`config.mk`:
```
export PLATFORM = asap7
export DESIGN_NAME = reg_file_serial_loader
export DESIGN_NICKNAME = d
export VERILOG_FILES = /design/src/rtl/reg_file_serial_loader_pkg.sv /design/src/rtl/serial_shift_counter.sv /design/src/rtl/reg_file_serial_loader.sv
export SDC_FILE = /design/constraint.sdc
export NUM_CORES = 1
export LEC_CHECK = 0
export BUFFER_PORTS_ARGS = -buffer_cell BUFx2_ASAP7_75t_R
export CAP_MARGIN = 0
export CORE_MARGIN = 1
export CORE_UTILIZATION = 45
export CORNER = BC
export DETAILED_ROUTE_END_ITERATION = 12
export PLACE_DENSITY = 0.67
export SKIP_CTS_REPAIR_TIMING = 1
export SLEW_MARGIN = 10
export SYNTH_ARGS = -nofsm -noshare
export SYNTH_HDL_FRONTEND = slang
export SYNTH_HIERARCHICAL = 1
export SYNTH_MINIMUM_KEEP_SIZE = 0
export SYNTH_SLANG_ARGS = --single-unit
```
`constraint.sdc`:
```
# times in ps, capacitances in fF
create_clock -name clk -period 488 [get_ports clk]
set_input_delay 24.4 -clock clk [delete_from_list [all_inputs] [get_ports clk]]
set_output_delay 24.4 -clock clk [all_outputs]
set_load 5 [all_outputs]
```
`src/rtl/reg_file_serial_loader_pkg.sv`:
```
// Shared definitions for the register-file serial loader.
//   - Default register-file geometry (ADDR_W_DEF / DATA_W_DEF).
//   - FSM state encoding, op-bit encoding and frame-length helpers.
package reg_file_serial_loader_pkg;

  localparam int ADDR_W_DEF = 2;
  localparam int DATA_W_DEF = 4;

  typedef enum logic [2:0] {
    ST_IDLE,
    ST_SHIFT,
    ST_STOP,
    ST_WRITE,
    ST_READ
  } state_t;

  localparam logic OP_WRITE = 1'b1;

  // start + op + addr + data + stop
  function automatic int frame_len(input int addr_w, input int data_w);
    return 2 + addr_w + data_w + 1;
  endfunction

  localparam int FRAME_LEN = frame_len(ADDR_W_DEF, DATA_W_DEF);

endpackage

```
`src/rtl/serial_shift_counter.sv`:
```
// Shift register plus bit counter for the serial loader payload.
//   clk, rst_n : clock, asynchronous active-low reset
//   shift      : shift din into the LSB and advance the counter
//   clear      : zero both the shift register and the counter
//   din        : serial input bit
//   data       : shift-register contents, first received bit in the MSB
//   last_bit   : the next shift completes the payload
module serial_shift_counter #(
  parameter int WIDTH = 7
) (
  input  logic             clk,
  input  logic             rst_n,
  input  logic             shift,
  input  logic             clear,
  input  logic             din,
  output logic [WIDTH-1:0] data,
  output logic             last_bit
);

  localparam int CNT_W = (WIDTH > 1) ? $clog2(WIDTH) : 1;

  logic [CNT_W-1:0] count;

  assign last_bit = (count == CNT_W'(WIDTH - 1));

  // NOTE: sequential state uses non-blocking assignments so every register
  // samples the pre-edge values of its neighbours, exactly like flip-flops.
  always_ff @(posedge clk or negedge rst_n) begin
    if (!rst_n) begin
      data  <= '0;
      count <= '0;
    end else if (clear) begin
      data  <= '0;
      count <= '0;
    end else if (shift) begin
      data  <= {data[WIDTH-2:0], din};
      // Wrap on the final bit so the counter is ready for the next frame.
      count <= last_bit ? '0 : count + 1'b1;
    end
  end

endmodule

```
`src/rtl/reg_file_serial_loader.sv`:
```
// Serial command front-end for a small register file.
// Deserialises start/op/addr/data/stop frames from sdi (sampled on bit_en)
// into register-file writes or registered reads.
//   clk, rst_n : clock, asynchronous active-low reset
//   bit_en     : bit-sample strobe
//   sdi        : serial data in, idles high
//   rf_we      : file write enable (one-cycle pulse)
//   rf_addr    : file address (holds until the next accepted frame)
//   rf_wdata   : file write data (holds until the next accepted frame)
//   rf_rdata   : file combinational read data
//   rd_data    : captured read result
//   rd_valid   : one-cycle pulse, rd_data is new
//   frame_err  : one-cycle pulse, bad stop bit
//   busy       : FSM is not idle
module reg_file_serial_loader
  import reg_file_serial_loader_pkg::*;
#(
  parameter int ADDR_W = ADDR_W_DEF,
  parameter int DATA_W = DATA_W_DEF
) (
  input  logic              clk,
  input  logic              rst_n,
  input  logic              bit_en,
  input  logic              sdi,
  output logic              rf_we,
  output logic [ADDR_W-1:0] rf_addr,
  output logic [DATA_W-1:0] rf_wdata,
  input  logic [DATA_W-1:0] rf_rdata,
  output logic [DATA_W-1:0] rd_data,
  output logic              rd_valid,
  output logic              frame_err,
  output logic              busy
);

  // Payload is everything between start and stop: op, addr, data.
  localparam int PAYLOAD_W = frame_len(ADDR_W, DATA_W) - 2;

  state_t                 state;
  logic [PAYLOAD_W-1:0]   payload;
  logic                   last_bit;
  logic                   shift;
  logic                   clear;

  assign shift = bit_en && (state == ST_SHIFT);
  // Clearing on the start bit gives each frame a fresh counter and payload.
  assign clear = bit_en && (state == ST_IDLE) && !sdi;

  serial_shift_counter #(
    .WIDTH(PAYLOAD_W)
  ) u_shift (
    .clk     (clk),
    .rst_n   (rst_n),
    .shift   (shift),
    .clear   (clear),
    .din     (sdi),
    .data    (payload),
    .last_bit(last_bit)
  );

  always_ff @(posedge clk or negedge rst_n) begin
    if (!rst_n) begin
      state     <= ST_IDLE;
      rf_we     <= 1'b0;
      rf_addr   <= '0;
      rf_wdata  <= '0;
      rd_data   <= '0;
      rd_valid  <= 1'b0;
      frame_err <= 1'b0;
      busy      <= 1'b0;
    end else begin
      // Strobes are single-cycle unless a transition below re-asserts them.
      rf_we     <= 1'b0;
      rd_valid  <= 1'b0;
      frame_err <= 1'b0;

      case (state)
        ST_IDLE: begin
          if (bit_en && !sdi) begin
            state <= ST_SHIFT;
            busy  <= 1'b1;
          end
        end

        ST_SHIFT: begin
          if (bit_en && last_bit) begin
            state <= ST_STOP;
          end
        end

        ST_STOP: begin
          if (bit_en) begin
            if (sdi) begin
              rf_addr  <= payload[DATA_W +: ADDR_W];
              rf_wdata <= payload[DATA_W-1:0];
              if (payload[PAYLOAD_W-1] == OP_WRITE) begin
                state <= ST_WRITE;
                rf_we <= 1'b1;
              end else begin
                state <= ST_READ;
              end
            end else begin
              // Bad stop bit: drop the frame, touch nothing but frame_err.
              state     <= ST_IDLE;
              busy      <= 1'b0;
              frame_err <= 1'b1;
            end
          end
        end

        ST_WRITE: begin
          state <= ST_IDLE;
          busy  <= 1'b0;
        end

        ST_READ: begin
          // rf_addr has been stable for this whole cycle, so rf_rdata is valid.
          rd_data  <= rf_rdata;
          rd_valid <= 1'b1;
          state    <= ST_IDLE;
          busy     <= 1'b0;
        end

        default: begin
          state <= ST_IDLE;
          busy  <= 1'b0;
        end
      endcase
    end
  end

endmodule

```
==> results of run 1 <==
==> where the power goes <==
group | internal (W) | switching, W
clock network | 0.0000110 | 0.0000238
registers | 0.000101 | 0.0000237
logic | 0.0000551 | 0.0000584
total | 0.000167 | 0.000106
==> area by class of cell <==
class,count,area [um2],area share
multi-input cells,69,6.794,0.2931
inverters,32,1.458,0.06289
tie cells,27,1.181,0.05094
repair buffers,25,1.823,0.07862
clock buffers,4,0.2916,0.01258
well taps,48,1.400,0.06038
flip-flops and latches,27,10.24,0.4415
==> through the flow <==
| step | hold WS, ps | instance area, um2 | setup slack, ps | power, W |
|---|---|---|---|---|
| 6_report | 7.320 | 23.18 | 261.4 | 0.0002734 |
| 2_1_floorplan | 7.497 | 20.78 | 316.3 | 0.0002272 |
| 3_5_place_dp | 40.47 | 22.60 | 267.7 | 0.0002393 |
| 3_3_place_gp | 40.54 | 22.60 | 270.6 | 0.0002379 |
| 4_1_cts | -4.366 | 22.89 | 263.5 | 0.0002734 |
| 5_1_grt | 6.764 | 23.18 | 255.0 | 0.0002831 |
==> synth_stat cells, drive strengths merged <==
master	number
NAND2	10
NOR2	5
AND3	10
AO21	10
OAI21	2
AND4	6
TIEHI	2
OR3	1
AO32	1
OA21	8
AOI21	1
OR4	3
DFFASRHQN	27
INV	32
BUF	8
AND2	3
OA211	9
==> worst min path at each step <==
| stage | to | slack (ps) | depth (start not counted) |
|---|---|---|---|
| floorplan | busy | 7 | 0 |
| detailed placement | busy | 40 | 1 |
| finish | busy | 7 | 2 |
| global placement | busy | 41 | 1 |
| global route | busy | 7 | 2 |
| CTS | busy | -4 | 1 |
==> state kept, by name (all words and copies together), names as in the netlist <==
register       count
u_shift/data       7
busy               1
rf_we              1
rf_wdata           4
rd_data            4
state              3
u_shift/count      3
rf_addr            2
frame_err          1
rd_valid           1
==> routing by layer <==
metal  GRT usage  part of all wire  vias to the layer above
M7             0                 0                        -
M6             0                 0                        0
M5       0.02126             0.037                        0
M4       0.01481             0.083                       15
M3        0.1135              0.49                       89
M2        0.1194              0.38                      722
M1             -                 -                      507
==> critical path, stage by stage, from the launching register on <==
cell and delay, ps:
DFFASRHQNx1 71, INVx1 21, AND4x1 67, INVx4 15, OR4x1 31, AOI21x1 9
==> logic make-up (layout without fill, tap and decap cells) <==
logic type      after synthesis  in the layout  synth area share
buf+inv                      40             61            0.1304
simple gates                 38             38            0.1785
compound gates               31             31            0.1667
flops                        27             27            0.5200
other cells                   2             27          0.004444
==> reports/results.tsv, run 1 <==
stage	metric	value	unit
place	Port Buf Inserts	21	
setup_path	WP data arrival	253	ps
place	DP Cell Count	224	
synthesis	Synth area leaders	DFFASRHQNx1 52%, INVx1 6.7%, OA211x2 5.3%	
sta	Worst-Margin Slew	108.6	ps
pwr	total power density per cell area	11790	mW/mm2
die	I/O pin cnt	22	
sta	min Tclk post-route	226.6	ps
place	GPL Wtd Cong	0.4845	
die	die width	8.613	um
die	core area	42.34	um2
setup_path	startpoint types	register	
route	drt pass-1 iters	3	
sta	Pins Over Slew Limit	0	
route	routed vias	1333	
setup_path	reg-to-reg slack, setup	261	ps
cells_and_area	ant diodes	0	
synthesis	Synth area leader	DFFASRHQNx1	
route	DRC viols	0	
cells_and_area	# nets final	193	
setup_path	Crit Path Max Fanout	16	
route	M4 routed WL	27	um
cells_and_area	leading cell type in the layout, fill and taps excluded	INVx1	
setup_path	RR Startpoint	state[0]	
grt	largest net degree at the start of global routing	28	
min_path	worst hold path type	in -> async	
cells_and_area	Layout Cells excl Fill	232	
synthesis	Synth Cell Area	19.68	um2
setup_path	CP endpoint	u_shift/count[2]	
route	Iter 0 DRT Violations	22	
setup_path	critical path type	reg -> reg	
outcome	status	finished clean	
cells_and_area	commonest non-fill, non-tap cells in the layout	30 x INVx1, 29 x BUFx2, 27 x DFFASRHQNx1, 27 x TIEHIx1	
route	M3 Wirelength	161	um
die	Starting Density	0.4649	
die	Rows	24	
die	DIE AREA	74.18	um2
grt	wire length of the first global-routing pass	537	um
setup_path	crit path from	state[0]	
grt	GRT Util Overall	0.05528	
pwr	Max VDD drop	1943	uV
route	Avg Vias per Cell	5.746	
cells_and_area	final core utilization	0.5475	
sta	Tcrit/Tclk final	0.4644	
cells_and_area	Filler Cells Inserted	220	
sta	setup TNS	0	ps
sta	Setup Skew	3.592	ps
place	hpwl dp	240.7	um
route	Final ANT Viol Nets	0	
flow_run	Max-Cap Viols	0	
synthesis	sequential share of the synthesized area	0.5200	
sta	Max Fclk	4412	MHz
cells_and_area	area added between synthesis and finish	17.78	%
setup_path	Worst R2R Path Depth	5	
route	total routed wirelength	327	um
cts	clock insertion delay at the later pin of the skew report	37	ps
setup_path	crit end category	register	
synthesis	synth unique cells	22	
cts	Max Root-Sink Buffers	2	
sta	setup violators final	0	
synthesis	#FFs+latches synth	27	
cts	CTS tree	done	
sta	RSZ-0062 raised after global routing	false	
synthesis	synth warn	33	
cts	clock root buffer	BUFx2	
sta	final hold vios	0	
cts	CTS H-Tree Depth	1	
cells_and_area	share of cells above drive strength 1	0.3261	
setup_path	Critical Path RT	515	ps
grt	number of global-route vias before repair	1198	
sta	relative slew slack	0.6607	
cts	CTS Buf Count	3	
cts	# clock sinks	27	
route	WL M2	125	um
route	WL/cell	1.409	um
synthesis	average size of a mapped cell	0.1426	um2
cts	clock-pin slew on the worst setup and hold paths	32	ps
setup_path	FF-to-FF End	u_shift/count[2]	
pwr	leak pwr	10.39	nW
grt	grt ovf	0	
synthesis	cell count after synthesis	138	
die	Die H	8.613	um
synthesis	Synth top area share	0.5200	
Power figures use the tool's default switching activity.
==> run 2, diff against run 1 <==
==> constraint.sdc (replaced) <==
# times in ps, capacitances in fF
create_clock -name clk -period 220 [get_ports clk]
set_input_delay 11 -clock clk [delete_from_list [all_inputs] [get_ports clk]]
set_output_delay 11 -clock clk [all_outputs]
set_load 5 [all_outputs]
==> run 2 against run 1 <==
Combinational power grew 140%. First-iteration DRC count grew to 2.8 times the previous value. Count of clock-buffer cells in the layout shrank 1. Global-route usage grew 0.20 points. Worst hold slack lost 5.7 ps. Total power grew 130%. Sequential power grew 110%. Cell count grew 3.0%. Non-clock buffer count grew 7. Critical endpoint is now u_shift/data[2]. Via count grew 0.90%. Critical path depth shrank 2.
==> reports/results.tsv, run 2 (same netlist as run 1, synthesis figures left out) <==
stage	metric	value	unit	change
outcome	status	finished clean		
cells_and_area	area added between synthesis and finish	20.59	%	
pwr	Int Power	0.0003749	W	+120%
place	DP Cell Count	226		+0.89%
sta	min Tclk post-route	187.1	ps	-39.49 ps
die	Die H	8.613	um	unchanged
cells_and_area	largest register by flop count	u_shift/data		
place	dpl cell area	22.77	um2	+0.77%
route	Final ANT Viol Nets	0		unchanged
grt	wire length of the first global-routing pass	562	um	+4.7%
sta	Setup Skew	3.695	ps	+0.1037 ps
cells_and_area	commonest non-fill, non-tap cells in the layout	33 x BUFx2, 30 x INVx1, 27 x DFFASRHQNx1, 27 x TIEHIx1		
die	DIE AREA	74.18	um2	unchanged
pwr	Psw	0.0002437	W	+130%
place	Port Buf Inserts	21		unchanged
die	Starting Density	0.4649		unchanged
die	Rows	24		unchanged
setup_path	RR Startpoint	state[2]		
setup_path	Worst R2R Path Depth	3		-2
sta	final hold vios	0		unchanged
route	routed vias	1345		+0.90%
setup_path	Critical Path RT	246	ps	-269 ps
sta	setup violators final	0		unchanged
cts	# clock sinks	27		unchanged
cts	clock-pin slew on the worst setup and hold paths	35	ps	+3 ps
sta	RSZ-0062 raised after global routing	false		
grt	largest net degree at the start of global routing	28		unchanged
pwr	Max VDD drop	4646	uV	+140%
route	Iter 0 DRT Violations	62		+180%
route	total routed wirelength	335	um	+2.4%
setup_path	critical path type	reg -> reg		
cts	CTS Buf Count	3		unchanged
sta	Max Fclk	5343	MHz	+21%
grt	GRT Util Overall	0.05727		+0.001994
cts	clock insertion delay at the later pin of the skew report	38	ps	+2 ps
sta	Worst-Margin Slew	84.02	ps	-24.55 ps
cells_and_area	register area	10.24	um2	unchanged
sta	Pins Over Slew Limit	0		unchanged
route	drt pass-1 iters	3		unchanged
setup_path	startpoint types	register		
die	core area	42.34	um2	unchanged
grt	number of global-route vias before repair	1228		+2.5%
pwr	combinational power share	0.435		+0.020
setup_path	reg-to-reg slack, setup	33	ps	-229 ps
die	I/O pin cnt	22		unchanged
setup_path	Crit Path Max Fanout	12		-4
cells_and_area	Largest regs	u_shift/data x7, rd_data x4, rf_wdata x4		
setup_path	FF-to-FF End	u_shift/data[2]		
route	DRC viols	0		unchanged
place	GPL Wtd Cong	0.5057		+4.4%
cells_and_area	Layout Cells excl Fill	239		+3.0%
sta	Tcrit/Tclk final	0.8507		+0.3862
pwr	Reg power frac	0.433		-0.024
cts	CTS H-Tree Depth	1		unchanged
cts	Max Root-Sink Buffers	2		unchanged
route	WL/cell	1.402	um	-0.55%
flow_run	Max-Cap Viols	0		unchanged
setup_path	WP data arrival	213	ps	-40 ps
pwr	total power density per cell area	26060	mW/mm2	+120%
cells_and_area	Filler Cells Inserted	241		+9.5%
cells_and_area	Largest register FFs	7		unchanged
pwr	switching share of power	0.3939		+0.006500
die	die width	8.613	um	unchanged
min_path	worst hold path type	in -> async		
cells_and_area	ant diodes	0		unchanged
cells_and_area	Finished Cell Area	23.74	um2	+2.4%
cells_and_area	# nets final	200		+3.6%
cells_and_area	share of cells above drive strength 1	0.3508		+0.02470
sta	relative slew slack	0.7374		+0.07673
pwr	part of the power in the clock network	0.132		+0.005
pwr	leak pwr	10.76	nW	+3.5%
route	Avg Vias per Cell	5.628		-2.1%
sta	setup TNS	0	ps	unchanged
cells_and_area	leading cell type in the layout, fill and taps excluded	BUFx2		
grt	grt ovf	0		unchanged
cells_and_area	Multi-input gate area	6.794	um2	unchanged
cts	CTS tree	done		
place	hpwl dp	250.5	um	+4.1%
setup_path	crit end category	register		
cts	clock root buffer	BUFx2		
## run 2: cell types whose count changed in the layout (fill, tap and decap cells not counted), sizes merged
cell | previous run | this run
BUF | 29 | 35
INV | 32 | 33
## run 2: worst max-delay path by stage
| stage | cells after the start | slack [ps] | startpoint | endpoint |
|---|---|---|---|---|
| detailed placement | 4 | 41 | state[2] | u_shift/data[2] |
| finish | 3 | 33 | state[2] | u_shift/data[2] |
| global route | 4 | 30 | state[2] | u_shift/data[1] |
| global placement | 4 | 42 | state[2] | u_shift/data[1] |
| CTS | 3 | 36 | state[2] | u_shift/data[2] |
| floorplan | 7 | 48 | state[0] | u_shift/count[2] |
## run 2: worst max-delay path, stage by stage, from the launching register on
cell and delay, ps:
DFFASRHQNx1 73, AND4x1 47, BUFx3 28, OA211x2 23
## run 2: per-stage QoR
| step | utilization | setup slack [ps] | hold slack (ps) | power (W) |
|---|---|---|---|---|
| 2_1_floorplan | - | 48.31 | -5.904 | 0.0005039 |
| 4_1_cts | 0.5451 | 35.99 | -19.82 | 0.0006168 |
| 3_3_place_gp | 0.5379 | 42.24 | 26.59 | 0.0005328 |
| 5_1_grt | 0.5606 | 29.90 | 1.107 | 0.0006386 |
| 3_5_place_dp | 0.5379 | 40.70 | 27.08 | 0.0005374 |
| 6_report | 0.5606 | 32.85 | 1.607 | 0.0006186 |
## run 2: layout make-up
class | instances | share of cell area
Clock buffer | 3 | 0.009214
Clock inverter | 1 | 0.003686
Inverter | 32 | 0.06143
Multi-Input combinational cell | 69 | 0.2862
Sequential cell | 27 | 0.4312
Tap cell | 48 | 0.05897
Tie cell | 27 | 0.04975
Timing Repair Buffer | 32 | 0.09951
## run 2: per-layer routing
metal	vias to the layer above	track usage	wire [um]
M1	521	-	-
M2	730	0.1290	129
M3	78	0.1097	168
M4	16	0.01481	22
M5	0	0.02701	14
M6	0	0	0
M7	-	0	0
## run 2: power groups by stage
stage / Combinational [W] / Clock, W / Sequential (W)
floorplan: 0.000237 / 0 / 0.000267
global placement: 0.000261 / 0 / 0.000272
detailed placement: 0.000265 / 0 / 0.000273
CTS: 0.000266 / 0.0000832 / 0.000268
global route: 0.000281 / 0.0000866 / 0.000271
finish: 0.000269 / 0.0000816 / 0.000268
==> run 3, diff against run 2 <==
--- a/config.mk
+++ b/config.mk
@@ -10,10 +10,11 @@
 export CORE_MARGIN = 1
 export CORE_UTILIZATION = 45
 export CORNER = BC
+export CTS_BUF_LIST = BUFx16f_ASAP7_75t_R
 export DETAILED_ROUTE_END_ITERATION = 12
 export PLACE_DENSITY = 0.67
 export SKIP_CTS_REPAIR_TIMING = 1
-export SLEW_MARGIN = 10
+export SLEW_MARGIN = 0
 export SYNTH_ARGS = -nofsm -noshare
 export SYNTH_HDL_FRONTEND = slang
 export SYNTH_HIERARCHICAL = 1
==> run 3 against run 2 <==
Maximum frequency increased by 1.7%. Register-to-register slack improved by 3 ps. First-iteration DRC count decreased by 16%. Clock skew decreased by 2.2 ps. Critical endpoint unchanged. Largest cell class unchanged. Largest power group is now registers.
==> reports/results.tsv, run 3 (same netlist as run 1, synthesis figures left out) <==
stage	metric	value	unit	change
sta	Pins Over Slew Limit	0		unchanged
setup_path	CP max-delay cell	DFFASRHQNx1		
route	WL/cell	1.432	um	+2.1%
setup_path	crit end category	register		
cts	# clock sinks	27		unchanged
cts	clock insertion delay at the later pin of the skew report	29	ps	-9 ps
setup_path	critical path depth	4		+1
cells_and_area	Filler Cells Inserted	233		-3.3%
outcome	status	finished clean		
route	drt pass-1 iters	2		-1
route	Avg Vias per Cell	5.684		+1.0%
die	I/O pin cnt	22		unchanged
route	WL M2	129	um	unchanged
flow_run	Max-Cap Viols	0		unchanged
setup_path	reg-to-reg slack, setup	36	ps	+3 ps
cells_and_area	leading cell type in the layout, fill and taps excluded	INVx1		
cells_and_area	register area	10.24	um2	unchanged
die	die width	8.613	um	unchanged
die	core area	42.34	um2	unchanged
cells_and_area	ant diodes	0		unchanged
sta	setup violators final	0		unchanged
place	DP Cell Count	226		unchanged
cts	CTS H-Tree Depth	1		unchanged
pwr	total power density per cell area	30530	mW/mm2	+17%
cells_and_area	Largest regs	u_shift/data x7, rd_data x4, rf_wdata x4		
route	routed vias	1330		-1.1%
die	Rows	24		unchanged
route	total routed wirelength	335	um	unchanged
setup_path	CP endpoint	u_shift/data[2]		
place	dpl cell area	22.77	um2	unchanged
place	GPL Wtd Cong	0.5057		unchanged
pwr	Psw	0.0002550	W	+4.7%
sta	relative slew slack	0.7262		-0.01122
pwr	Reg power frac	0.367		-0.066
grt	wire length of the first global-routing pass	569	um	+1.2%
sta	Worst-Margin Slew	87.61	ps	+3.592 ps
route	M3 Wirelength	168	um	unchanged
sta	setup TNS	0	ps	unchanged
setup_path	critical path type	reg -> reg		
setup_path	WP data arrival	208	ps	-5 ps
pwr	switching share of power	0.3465		-0.04748
pwr	leak pwr	11.39	nW	+5.9%
grt	GRT Util Overall	0.05669		-0.0005804
setup_path	Worst R2R Path Depth	4		+1
sta	Max Fclk	5432	MHz	+1.7%
setup_path	RR Startpoint	state[2]		
sta	Tcrit/Tclk final	0.8367		-0.01392
place	Port Buf Inserts	21		unchanged
pwr	combinational power share	0.363		-0.072
cells_and_area	commonest non-fill, non-tap cells in the layout	30 x INVx1, 27 x DFFASRHQNx1, 27 x TIEHIx1, 25 x BUFx2		
route	Iter 0 DRT Violations	52		-16%
setup_path	Critical Path RT	244	ps	-2 ps
cells_and_area	Largest register FFs	7		unchanged
cells_and_area	largest register by flop count	u_shift/data		
cells_and_area	share of cells above drive strength 1	0.3333		-0.01745
setup_path	crit path from	state[2]		
cts	CTS tree	done		
pwr	total power	0.0007361	W	+19%
grt	number of global-route vias before repair	1252		+2.0%
setup_path	startpoint types	register		
sta	Setup Skew	1.523	ps	-2.173 ps
setup_path	CP delay by family, top	flip-flops		
route	Final ANT Viol Nets	0		unchanged
setup_path	CP cell instances	AND4x1 -> BUFx3 -> NAND2x1 -> OA211x2		
setup_path	Crit Path Max Fanout	12		unchanged
place	hpwl dp	250.5	um	unchanged
sta	min Tclk post-route	184.1	ps	-3.062 ps
grt	grt ovf	0		unchanged
pwr	Max VDD drop	7298	uV	+57%
route	M4 routed WL	26	um	+18%
route	DRC viols	0		unchanged
pwr	part of the power in the clock network	0.269		+0.137
sta	final hold vios	0		unchanged
setup_path	CP peak stage delay	67	ps	-6 ps
cells_and_area	Multi-input gate area	6.794	um2	unchanged
die	DIE AREA	74.18	um2	unchanged
cts	clock root buffer	BUFx16f		
cells_and_area	Finished Cell Area	24.12	um2	+1.6%
setup_path	FF-to-FF End	u_shift/data[2]		
cells_and_area	final core utilization	0.5696		+0.008953
sta	RSZ-0062 raised after global routing	false		
cells_and_area	# nets final	195		-2.5%
cells_and_area	Layout Cells excl Fill	234		-2.1%
cts	CTS Buf Count	3		unchanged
min_path	worst hold path type	in -> async		
die	Die H	8.613	um	unchanged
pwr	Int Power	0.0004811	W	+28%
grt	largest net degree at the start of global routing	28		unchanged
die	Starting Density	0.4649		unchanged
cts	Max Root-Sink Buffers	2		unchanged
cells_and_area	area added between synthesis and finish	22.52	%	
setup_path	WP buf/inv	1		unchanged
cts	clock-pin slew on the worst setup and hold paths	10	ps	-25 ps
==> run 3: per-layer routing <==
layer,share of wire,vias to the layer above,global-route usage
M4,0.078,15,0.01591
M3,0.50,81,0.1127
M2,0.39,723,0.1305
M7,0,-,0
M6,0,0,0
M1,-,511,-
M5,0.030,0,0.01667
==> run 3: how the worst min path moves through the flow <==
stage / endpoint
3_3_place_gp: busy
5_1_grt: busy
3_5_place_dp: u_shift/count[0]
4_1_cts: busy
2_1_floorplan: busy
6_report: u_shift/count[0]
==> run 3: stage by stage <==
stage | setup WS [ps] | hold WS [ps]
3_3_place_gp | 42.24 | 26.59
5_1_grt | 32.62 | 7.605
2_1_floorplan | 48.31 | -5.904
3_5_place_dp | 40.70 | 27.08
4_1_cts | 38.23 | -4.349
6_report | 35.92 | 4.949
==> run 3: power by group through the flow <==
stage / clock network, W / registers, W / logic (W)
floorplan: 0 / 0.000267 / 0.000237
global placement: 0 / 0.000272 / 0.000261
detailed placement: 0 / 0.000273 / 0.000265
CTS: 0.000199 / 0.000270 / 0.000266
global route: 0.000203 / 0.000273 / 0.000280
finish: 0.000198 / 0.000271 / 0.000267
==> run 3: area by class of cell <==
cell class | instances | share of cell area
tie cells | 27 | 0.04897
clock inverters | 1 | 0.003628
flip-flops and latches | 27 | 0.4244
repair buffers | 27 | 0.08283
well taps | 48 | 0.05804
inverters | 32 | 0.06046
multi-input cells | 69 | 0.2817
clock buffers | 3 | 0.03990
